`src/rtl/instr_fetch.sv`:
```
// Instruction-fetch stage: owns the PC, fetches words over a req/ack handshake and
// presents pc/instr to IF/ID, holding one buffered word under stall and killing stale fetches.
module instr_fetch #(
  parameter logic [31:0] RESET_PC = 32'h0000_0000
) (
  input  logic        clk,
  input  logic        reset,
  input  logic        stall,
  input  logic        redirect,
  input  logic [31:0] redirect_pc,
  output logic        imem_req,
  output logic [31:0] imem_addr,
  input  logic        imem_ack,
  input  logic [31:0] imem_rdata,
  output logic [31:0] pc_out,
  output logic [31:0] instr_out,
  output logic        valid_out
);

  typedef enum logic [1:0] {
    IDLE  = 2'd0,
    FETCH = 2'd1,
    HOLD  = 2'd2
  } state_t;

  state_t      state, state_n;
  logic [31:0] pc, pc_n;
  logic        kill, kill_n;
  logic [31:0] kill_pc, kill_pc_n;
  logic [31:0] hold_pc, hold_pc_n;
  logic [31:0] hold_instr, hold_instr_n;
  logic [31:0] pc_out_n, instr_out_n;
  logic        valid_out_n;
  logic [31:0] target;
  logic        unused_pc_bits;

  assign target         = {redirect_pc[31:2], 2'b00};
  assign unused_pc_bits = ^redirect_pc[1:0];
  assign imem_req       = (state == FETCH);
  assign imem_addr      = pc;

  always_ff @(posedge clk or negedge reset) begin
    if (!reset) begin
      state      <= IDLE;
      pc         <= RESET_PC;
      kill       <= 1'b0;
      kill_pc    <= 32'h0;
      hold_pc    <= 32'h0;
      hold_instr <= 32'h0;
      pc_out     <= 32'h0;
      instr_out  <= 32'h0;
      valid_out  <= 1'b0;
    end else begin
      state      <= state_n;
      pc         <= pc_n;
      kill       <= kill_n;
      kill_pc    <= kill_pc_n;
      hold_pc    <= hold_pc_n;
      hold_instr <= hold_instr_n;
      pc_out     <= pc_out_n;
      instr_out  <= instr_out_n;
      valid_out  <= valid_out_n;
    end
  end

  always_comb begin
    state_n      = state;
    pc_n         = pc;
    kill_n       = kill;
    kill_pc_n    = kill_pc;
    hold_pc_n    = hold_pc;
    hold_instr_n = hold_instr;
    pc_out_n     = pc_out;
    instr_out_n  = instr_out;
    valid_out_n  = valid_out;

    case (state)
      IDLE: begin
        state_n = FETCH;
        if (redirect) begin
          pc_n        = target;
          valid_out_n = 1'b0;
          instr_out_n = 32'h0;
        end
      end

      FETCH: begin
        if (redirect) begin
          valid_out_n = 1'b0;
          instr_out_n = 32'h0;
          if (imem_ack) begin
            pc_n   = target;
            kill_n = 1'b0;
          end else begin
            // Request is still outstanding: keep the address stable and retarget later.
            kill_n    = 1'b1;
            kill_pc_n = target;
          end
        end else if (imem_ack) begin
          if (kill) begin
            pc_n   = kill_pc;
            kill_n = 1'b0;
          end else if (!stall) begin
            pc_out_n    = pc;
            instr_out_n = imem_rdata;
            valid_out_n = 1'b1;
            pc_n        = pc + 32'd4;
          end else begin
            hold_pc_n    = pc;
            hold_instr_n = imem_rdata;
            pc_n         = pc + 32'd4;
            state_n      = HOLD;
          end
        end else if (!stall) begin
          valid_out_n = 1'b0;
          instr_out_n = 32'h0;
        end
      end

      HOLD: begin
        if (redirect) begin
          pc_n        = target;
          valid_out_n = 1'b0;
          instr_out_n = 32'h0;
          state_n     = FETCH;
        end else if (!stall) begin
          pc_out_n    = hold_pc;
          instr_out_n = hold_instr;
          valid_out_n = 1'b1;
          state_n     = FETCH;
        end
      end

      default: state_n = IDLE;
    endcase
  end

endmodule

```
`config.mk`:
```
export PLATFORM = asap7
export DESIGN_NAME = instr_fetch
export DESIGN_NICKNAME = d
export VERILOG_FILES = /design/src/rtl/instr_fetch.sv
export SDC_FILE = /design/constraint.sdc
export NUM_CORES = 1
export LEC_CHECK = 0
export ABC_AREA = 1
export BUFFER_PORTS_ARGS = -buffer_cell BUFx2_ASAP7_75t_R
export CORE_ASPECT_RATIO = 1.2
export CORE_MARGIN = 1
export CORE_UTILIZATION = 35
export CORNER = BC
export DETAILED_ROUTE_END_ITERATION = 7
export PLACE_DENSITY = 0.52
export RECOVER_POWER = 50
export SYNTH_ARGS = -nofsm -noshare
export SYNTH_HDL_FRONTEND = slang
export SYNTH_SLANG_ARGS = --single-unit
```
`constraint.sdc`:
```
# times in ps, capacitances in fF
create_clock -name clk -period 275 [get_ports clk]
set_clock_uncertainty 15 [all_clocks]
set_input_delay 13.75 -clock clk [delete_from_list [all_inputs] [get_ports clk]]
set_output_delay 13.75 -clock clk [all_outputs]
set_load 1 [all_outputs]
```
==> run metrics, run 1 <==
share of cells above drive strength 1=37.73%; crit path from=state[0]$_DFFE_PN0P_; CTS max path bufs=2; Hold Fails Final Rpt=0; CTS tree=done; Post-route DRC=0; Reg clk slew, reported paths=12 ps; Site Rows=85; R2R setup slack=9 ps; total gr overflow=0; Worst Path Arrival=296 ps; post-cts sizing count=0; crit path launch type=register; Slew headroom=26.32%; Final HPWL DP=2619 um; Synth Area per Inst=0.1393 sq um; post-placement cell count=1601; first-pass GRT wire length=6030 um; HP Start=redirect_pc[31]; Finished Core Util=48.02%; Mapped Cells=1128; top cell type's share of synthesized area=45.36%; root buffer cell=BUFx8; DR pass1 iterations=3; Sink Count=188; clock latency on the worst-skew pair=62 ps; VDD IR max=0.008957 V; # hold bufs at CTS=328; slew at the pin closest to its max-slew limit=235.8 ps; I/O Buffers=160; core area=442.4 sq um; yosys warns=1; Final Hold Slack=2.706 ps; PwrDens=27800 nW/um^2; ANT cells=0; fill count=2414; synth cell count leaders=DFFASRHQNx1 (188), NOR2x1 (152), AO21x1 (150); CTS Buf Count=17; Unique masters post-synth=32; vias in the first global route=11390; min-delay worst type=in2reg; die width=21.34 um; Post-Syn Area=157.1 sq um; RSZ-0062 raised after global routing=no; Critical Path RT=305 ps; Critical Path End Type=register; Detailed Route Iter0 Violations=169; Peak Freq=3763 MHz; Layout Cells excl Fill=1980; largest net degree at the start of global routing=62; synthesized flop and latch total=188; vias=12110; sequential share of the synthesized area=45.36%; Worst R2R End=imem_addr[7]$_DFFE_PN0P_; r2r worst-path depth=10; vias per cell=6.114; Max Cap Viol=0; reg-to-reg startpoint=state[0]$_DFFE_PN0P_; Most used DFF post-synth=DFFASRHQNx1; H-tree levels=4; cell with the most instances after synthesis=DFFASRHQNx1; Layout Area Growth over Synthesis=35.22%; period utilisation layout=96.64%; wire per inst=1.911 um; synth top area cells=DFFASRHQNx1 (45%), NOR2x1 (8.5%), AO21x1 (8.4%); Die Ht=25.21 um; Hold Path Depth=7; setup TNS=0 ps; antenna-violating nets left=0; All-Layer GR Usage=8.749%; status=finished, final reports clean; Ports=167; net count reported at finish=1866; Synth area leader=DFFASRHQNx1; Die Area=538.0 sq um; critical path type=reg2reg; routability cong.=0.5789; initial core utilization=35.51%; Slew Viols, Final=0; hold path endpoint=imem_addr[31]$_DFFE_PN0P_; Min Clock Period, post-route=265.8 ps; ys async rst share=100.0%; critical-path maximum fanout=12; Finish-stage setup viols=0; P_leak=102.6 nW; DRT Wirelength=3784 um; total setup buffers inserted after CTS=0
==> through the flow <==
stage                     area [sq um]  worst slack [ps]  total power, mW
after floorplan                  165.4             39.16            3.958
after global placement           180.0             31.07            4.485
after detailed placement         180.0             29.92            4.495
after CTS                        211.5             11.04            5.945
after global routing             212.4             1.536            6.142
final                            212.4             9.231            5.906
==> layer usage <==
| metal | routed length [um] | global-route usage, % |
|---|---|---|
| M7 | 0 | 0 |
| M6 | 0 | 0 |
| M5 | 98 | 2.327 |
| M4 | 260 | 2.030 |
| M3 | 1917 | 18.23 |
| M2 | 1508 | 20.00 |
==> registers in the layout (all words and copies together) (netlist names) <==
| name | flops |
|---|---|
| hold_instr | 32 |
| hold_pc | 30 |
| imem_addr | 30 |
| instr_out | 32 |
| kill | 1 |
| kill_pc | 30 |
| pc_out | 30 |
| state | 2 |
| valid_out | 1 |
==> layout make-up <==
type / count / area (sq um) / area share, %
Multi-Input combinational cell: 715 / 73.16 / 34.44
Sequential cell: 188 / 71.27 / 33.55
Timing Repair Buffer: 542 / 40.85 / 19.23
Tie cell: 192 / 8.398 / 3.953
Clock buffer: 26 / 7.071 / 3.329
Inverter: 141 / 6.211 / 2.924
Tap cell: 170 / 4.957 / 2.333
Clock inverter: 6 / 0.5249 / 0.2471
==> layout by cell type (no fill, tap or decap), drive strengths merged <==
cell / count
NOR2: 155
AND2: 46
AOI211: 31
BUF: 568
XOR2: 10
AO221: 1
INV: 147
AO21: 150
NAND3: 3
AND3: 55
OR4: 1
XNOR2: 1
DFFASRHQN: 188
TIEHI: 188
AOI22: 4
AO22: 1
OAI21: 61
NAND2: 88
NOR3: 2
OA211: 1
OA22: 1
OA21: 18
TIELO: 4
OAI22: 3
AOI21: 83
==> worst max path at each step <==
stage	endpoint	slack (ps)	cells past startpoint
after floorplan	instr_out[10]$_DFFE_PN0P_	39	9
after global placement	instr_out[9]$_DFFE_PN0P_	31	9
after detailed placement	imem_addr[4]$_DFFE_PN0P_	30	8
after CTS	imem_addr[7]$_DFFE_PN0P_	11	10
after global routing	imem_addr[7]$_DFFE_PN0P_	2	10
final	imem_addr[7]$_DFFE_PN0P_	9	10
==> where the power goes <==
part,total [mW],leakage (nW),switching [mW],internal (mW)
clock,1.18,7.40,0.441,0.743
combinational,2.73,73.9,1.46,1.28
sequential,1.99,21.4,0.362,1.63
total,5.91,103,2.26,3.65
==> critical path: stages, from the launching register on <==
cell	delay, ps
DFFASRHQNx1	49
INVx2	16
NAND2x2	15
INVx2	18
NAND2x1	11
AND2x2	19
INVx1	43
OAI21x1	15
BUFx2	18
OAI22x1	8
BUFx2	17
==> cell families (layout without fill, tap and decap cells) <==
family	count (synthesis)	after routing	share of synthesized area, %
XOR/XNOR	11	11	1.123
flip-flops	188	188	45.36
buffers and inverters	223	715	8.111
other	2	192	0.05568
AND/OR/NAND/NOR	350	350	20.69
AO/OA/AOI/OAI	354	354	24.66
Power figures use the tool's default switching activity.
==> run 2, diff against run 1 <==
Settings changed: CORE_MARGIN 1 to 2.5, PLACE_DENSITY 0.52 to unset.
==> run metrics, run 2 (synthesized netlist as in run 1, its figures left out) <==
status=finished, final reports clean; post-placement cell count=1598 (-0.19%); routability cong.=0.5544 (-4.2%); most common cell after layout, fill and taps aside=BUFx2; setup TNS=0 ps (unchanged); wire per inst=1.984 um (+3.8%); post-route cell area=212.7 sq um (+0.12%); crit path launch type=register; commonest cells after routing, fill and taps aside=BUFx2 (510), DFFASRHQNx1 (188), TIEHIx1 (188); Peak Freq=3762 MHz (about the same); root buffer cell=BUFx8; Comb pwr share=46.8% (+0.6 points); net count reported at finish=1864 (-0.11%); fill count=2325 (-3.7%); initial core utilization=35.51% (unchanged); core area=442.4 sq um (unchanged); clock latency on the worst-skew pair=62 ps (about the same); All-Layer GR Usage=6.964% (-1.8 points); Slew headroom=21.87% (-4.5 points); Sink Count=188 (unchanged); total gr overflow=0 (unchanged); RSZ-0062 raised after global routing=yes; critical-path maximum fanout=31 (+19); Post-route DRC=0 (unchanged); Reg clk slew, reported paths=12 ps (about the same); H-tree levels=4 (unchanged); Worst Path Arrival=298 ps (+2 ps); Slew Viols, Final=0 (unchanged); vias in the first global route=11410 (+0.23%); Finish-stage setup viols=0 (unchanged); Post-Place Setup Slack=29.41 ps (-0.5053 ps); Sw Share=39.64% (+1.4 points); total setup buffers inserted after CTS=0 (unchanged); Site Rows=85 (unchanged); Hold Fails Final Rpt=0 (unchanged); cell-internal power=3.526 mW (-3.3%); P_leak=101.8 nW (-0.83%); largest net degree at the start of global routing=71 (+15%); part of the power in registers=34.2% (+0.5 points); vias per cell=6.108 (-0.11%); PwrDens=27470 nW/um^2 (-1.2%); I/O Buffers=160 (unchanged); critical path type=reg2reg; Detailed Route Iter0 Violations=226 (+34%); VDD IR max=0.008736 V (-2.5%); slew at the pin closest to its max-slew limit=250.0 ps (+14.24 ps); antenna-violating nets left=0 (unchanged); Max Cap Viol=0 (unchanged); Regs by FF count=hold_instr: 32 flops, instr_out: 32 flops; Layout Cells excl Fill=1978 (-0.10%); Critical Path End Type=register; die width=24.34 um (+14%); post-cts sizing count=0 (unchanged); Ports=167 (unchanged); CTS tree=done; first-pass GRT wire length=6125 um (+1.6%); CTS Buf Count=17 (unchanged); DRT Wirelength=3925 um (+3.7%); CTS max path bufs=2 (unchanged); vias=12080 (-0.21%); Final Hold Slack=3.611 ps (+0.9043 ps); ANT cells=0 (unchanged); Die Ht=28.21 um (+12%); setup ws final=9.198 ps (-0.03302 ps); Sw Pwr=2.316 mW (+2.5%); Die Area=686.6 sq um (+28%); Min Clock Period, post-route=265.8 ps (+0.03302 ps); Layout Area Growth over Synthesis=35.38%; DP Area=179.5 sq um (-0.31%); DR pass1 iterations=4 (+1); Critical Path RT=307 ps (+2 ps); Final HPWL DP=2807 um (+7.2%); period utilisation layout=96.66% (about the same); share of cells above drive strength 1=37.67% (-0.069 points); Clk network pwr share=19.0% (-1.0 points); min-delay worst type=in2async
==> run 2: cell types whose count changed in the layout (fill, tap and decap cells not counted), sizes merged <==
cell | previous run | this run
INV | 147 | 150
CKINVDC | 0 | 5
BUF | 568 | 558
==> run 2: routing by layer <==
| layer | vias up | routed length [um] | global-route usage, % |
|---|---|---|---|
| M1 | 4771 | - | - |
| M2 | 6631 | 1470 | 14.96 |
| M3 | 562 | 2007 | 14.81 |
| M4 | 117 | 308 | 1.833 |
| M5 | 0 | 138 | 2.101 |
| M6 | 0 | 0 | 0 |
| M7 | - | 0 | 0 |
==> run 2: worst max-delay path, stage by stage (launching register included) <==
cell and delay, ps:
DFFASRHQNx1 49, INVx2 14, NAND2x2 18, INVx2 17
NAND2x1 14, AND2x2 17, BUFx3 42, AOI21x1 13
BUFx2 18, AOI21x1 7, BUFx2 13
==> run 2: path summary, 6_finish.rpt <==
path	from	to	slack, ps	cells after the start
max in group asynchronous	reset	kill_pc[12]$_DFFE_PN0P_	92	7
max	state[0]$_DFFE_PN0P_	imem_addr[29]$_DFFE_PN0P_	9	10
max reg2reg	state[0]$_DFFE_PN0P_	imem_addr[29]$_DFFE_PN0P_	9	10
min reg2reg	pc_out[20]$_DFFE_PN0P_	pc_out[20]$_DFFE_PN0P_	33	2
min	reset	hold_instr[13]$_DFFE_PN0P_	4	6
min in group clk	stall	pc_out[31]$_DFFE_PN0P_	4	6
==> run 2: per-stage QoR <==
stage          util (%)  power (mW)
2_1_floorplan         -       3.958
3_3_place_gp      40.57       4.485
3_5_place_dp      40.57       4.505
4_1_cts           47.78       5.877
5_1_grt           48.08       6.073
6_report          48.08       5.842
==> run 2: cell type report <==
class | instances | area [sq um] | share of cell area (%)
multi-input cells | 715 | 73.16 | 34.40
flip-flops and latches | 188 | 71.27 | 33.50
repair buffers | 540 | 40.63 | 19.10
tie cells | 192 | 8.398 | 3.948
inverters | 141 | 6.211 | 2.920
clock buffers | 18 | 5.540 | 2.605
well taps | 170 | 4.957 | 2.331
clock inverters | 14 | 2.537 | 1.193
==> run 2: repair_timing <==
item                       4_1_cts  5_1_grt
setup endpoints to repair        0        3
hold buffers                   327       21
hold endpoints to repair       344       20
==> run 2: power by group through the flow <==
stage | Clock [mW] | Sequential, mW | Combinational [mW]
floorplan | 0 | 1.95 | 2.01
global placement | 0 | 2.01 | 2.47
detailed placement | 0 | 2.02 | 2.49
CTS | 1.13 | 2.00 | 2.75
global route | 1.16 | 2.03 | 2.89
finish | 1.11 | 2.00 | 2.74
==> run 3, diff against run 2 <==
Settings changed: ABC_AREA 1 to unset.
==> run metrics, run 3 <==
Most used DFF post-synth=DFFASRHQNx1; Final HPWL DP=2657 um (-5.4%); synth cell count leaders=DFFASRHQNx1 (188), INVx1 (138), AO21x1 (116); critical-path maximum fanout=30 (-3.2%); Detailed Route Iter0 Violations=270 (+19%); CTS Buf Count=17 (unchanged); DR pass1 iterations=4 (unchanged); VDD IR max=0.006964 V (-20%); Finish-stage setup viols=0 (unchanged); core area=405.1 sq um (-8.4%); ys async rst share=100.0% (unchanged); synth top area cells=DFFASRHQNx1 (49%), AO21x1 (7.0%), OA21x2 (6.3%); fill count=2097 (-9.8%); PwrDens=21490 nW/um^2 (-22%); net count reported at finish=1738 (-6.8%); Min Clock Period, post-route=258.9 ps (-6.891 ps); RSZ-0062 raised after global routing=no; share of cells above drive strength 1=47.65% (+10 points); DRT Wirelength=3797 um (-3.3%); I/O Buffers=160 (unchanged); post-cts sizing count=0 (unchanged); Reg clk slew, reported paths=15 ps (+4 ps); reg-to-reg startpoint=state[1]$_DFFE_PN0P_; first-pass GRT wire length=5814 um (-5.1%); Pwr Total=4.323 mW (-26%); ANT cells=0 (unchanged); H-tree levels=4 (unchanged); Hold Fails Final Rpt=0 (unchanged); largest net degree at the start of global routing=53 (-25%); All-Layer GR Usage=6.983% (+0.019 points); slowest stage delay, CP=60 ps (+11 ps); vias=11790 (-2.4%); wire per inst=2.060 um (+3.8%); sequential share of the synthesized area=49.19% (+3.8 points); crit path launch type=register; CTS max path bufs=2 (unchanged); slew at the pin closest to its max-slew limit=229.8 ps (-20.25 ps); antenna-violating nets left=0 (unchanged); Slew headroom=28.19% (+6.3 points); yosys warns=1 (unchanged); Die Area=643.2 sq um (-6.3%); Critical Path End Type=register; GR M4 Demand/Resource=2.220% (+0.39 points); Synth area leader=DFFASRHQNx1; area of the multi-input gates=61.62 sq um (-16%); crit path from=state[1]$_DFFE_PN0P_; Ports=167 (unchanged); synthesized flop and latch total=188 (unchanged); period utilisation layout=94.15% (-2.5 points); clock latency on the worst-skew pair=61 ps (about the same); P_leak=96.20 nW (-5.5%); Die Ht=27.29 um (-3.3%); Max Cap Viol=0 (unchanged); Critical Path RT=315 ps (+9 ps); GR Util M2=16.16% (+1.2 points); Worst Path Arrival=299 ps (+2 ps); status=finished, final reports clean; Peak Freq=3862 MHz (+2.7%); M3 usage=13.98% (-0.82 points); Sink Count=188 (unchanged); HP Start=redirect_pc[29]; Unique masters post-synth=38 (+19%); root buffer cell=BUFx8; min-delay worst type=in2reg; CTS tree=done; die width=23.57 um (-3.2%); Post-Syn Area=144.9 sq um (-7.8%); vias per cell=6.398 (+4.8%); Site Rows=81 (-4.7%); Post-route DRC=0 (unchanged); Mapped Cells=985 (-13%); Critical-path top delay cell=DFFASRHQNx1; Synth Area per Inst=0.1471 sq um (+5.6%); critical path type=reg2reg; routing layer with the top usage in global route=M2; Layout Area Growth over Synthesis=38.88%; crit path cell chain=INVx1, OR3x1, OR3x2, BUFx3, AO21x1, BUFx2; commonest cells after routing, fill and taps aside=BUFx2 (505), DFFASRHQNx1 (188), TIEHIx1 (188); cell with the most instances after synthesis=DFFASRHQNx1; register area=71.27 sq um (unchanged); top cell type's share of synthesized area=49.19% (+3.8 points); initial core utilization=35.77% (+0.25 points); most common cell after layout, fill and taps aside=BUFx2; total gr overflow=0 (unchanged); Regs by FF count=hold_instr: 32 flops, instr_out: 32 flops; routability cong.=0.5540 (about the same); setup TNS=0 ps (unchanged); vias in the first global route=10490 (-8.1%); Slew Viols, Final=0 (unchanged)
[run 3: cells by family after synthesis]
group	after synthesis	share of synthesized area, %
xor+xnor	11	1.218
compound gates	347	27.26
buf+inv	215	8.242
other cells	2	0.06038
simple gates	222	14.03
flops	188	49.19
[run 3: repair_timing]
| item | in CTS | in global routing |
|---|---|---|
| setup buffers | 0 | 2 |
| setup endpoints to repair | 0 | 17 |
| hold buffers | 302 | 37 |
| endpoints found under the hold margin | 239 | 33 |
[run 3: where the power goes]
group          internal [mW]  switching [mW]  total (mW)  leakage [nW]
sequential              1.40           0.197        1.59          21.8
combinational          0.880           0.741        1.62          67.6
clock                  0.657           0.454        1.11          6.81
[run 3: layout make-up]
type                       instances  area share (%)
clock buffer                      21           3.022
clock inverter                    10          0.7681
inverter                         138           3.000
multi-input combinational        580           30.62
sequential                       188           35.42
tap                              162           2.348
tie                              192           4.174
timing repair buffer             552           20.64
[run 3: worst paths after layout]
path                       slack, ps                   endpoint  depth (start not counted)
max in group asynchronous        105    hold_pc[23]$_DFFE_PN0P_                          7
setup reg to reg                  16  hold_instr[6]$_DFFE_PN0P_                          6
setup / recovery                  16  hold_instr[6]$_DFFE_PN0P_                          6
min in group asynchronous         14     pc_out[29]$_DFFE_PN0P_                          6
hold / removal                     1    kill_pc[29]$_DFFE_PN0P_                          6
hold reg to reg                   33     pc_out[27]$_DFFE_PN0P_                          2
[run 3: routing by layer]
layer	up-vias	wire length, um
M7	-	0
M2	6534	1483
M5	0	102
M1	4497	-
M4	92	376
M3	669	1835
M6	0	0
[run 3: worst max-delay path, delay by kind of cell, from the launching register on]
kind / cells / cell delay [ps]
buffers and inverters: 3 / 71
and+or+nand+nor: 2 / 63
DFF: 1 / 60
AOI/OAI and AO/OA: 1 / 26
[run 3: stage by stage]
stage	setup slack [ps]	utilization [%]	cell area [sq um]	hold WS (ps)	instances
global placement	27.64	41.69	168.9	12.60	1471
CTS	3.279	49.01	198.5	-17.38	1804
detailed placement	24.25	41.69	168.9	15.37	1471
floorplan	20.21	-	153.2	-18.15	1175
global route	9.738	49.67	201.2	0.3049	1843
finish	16.09	49.67	201.2	1.419	1843
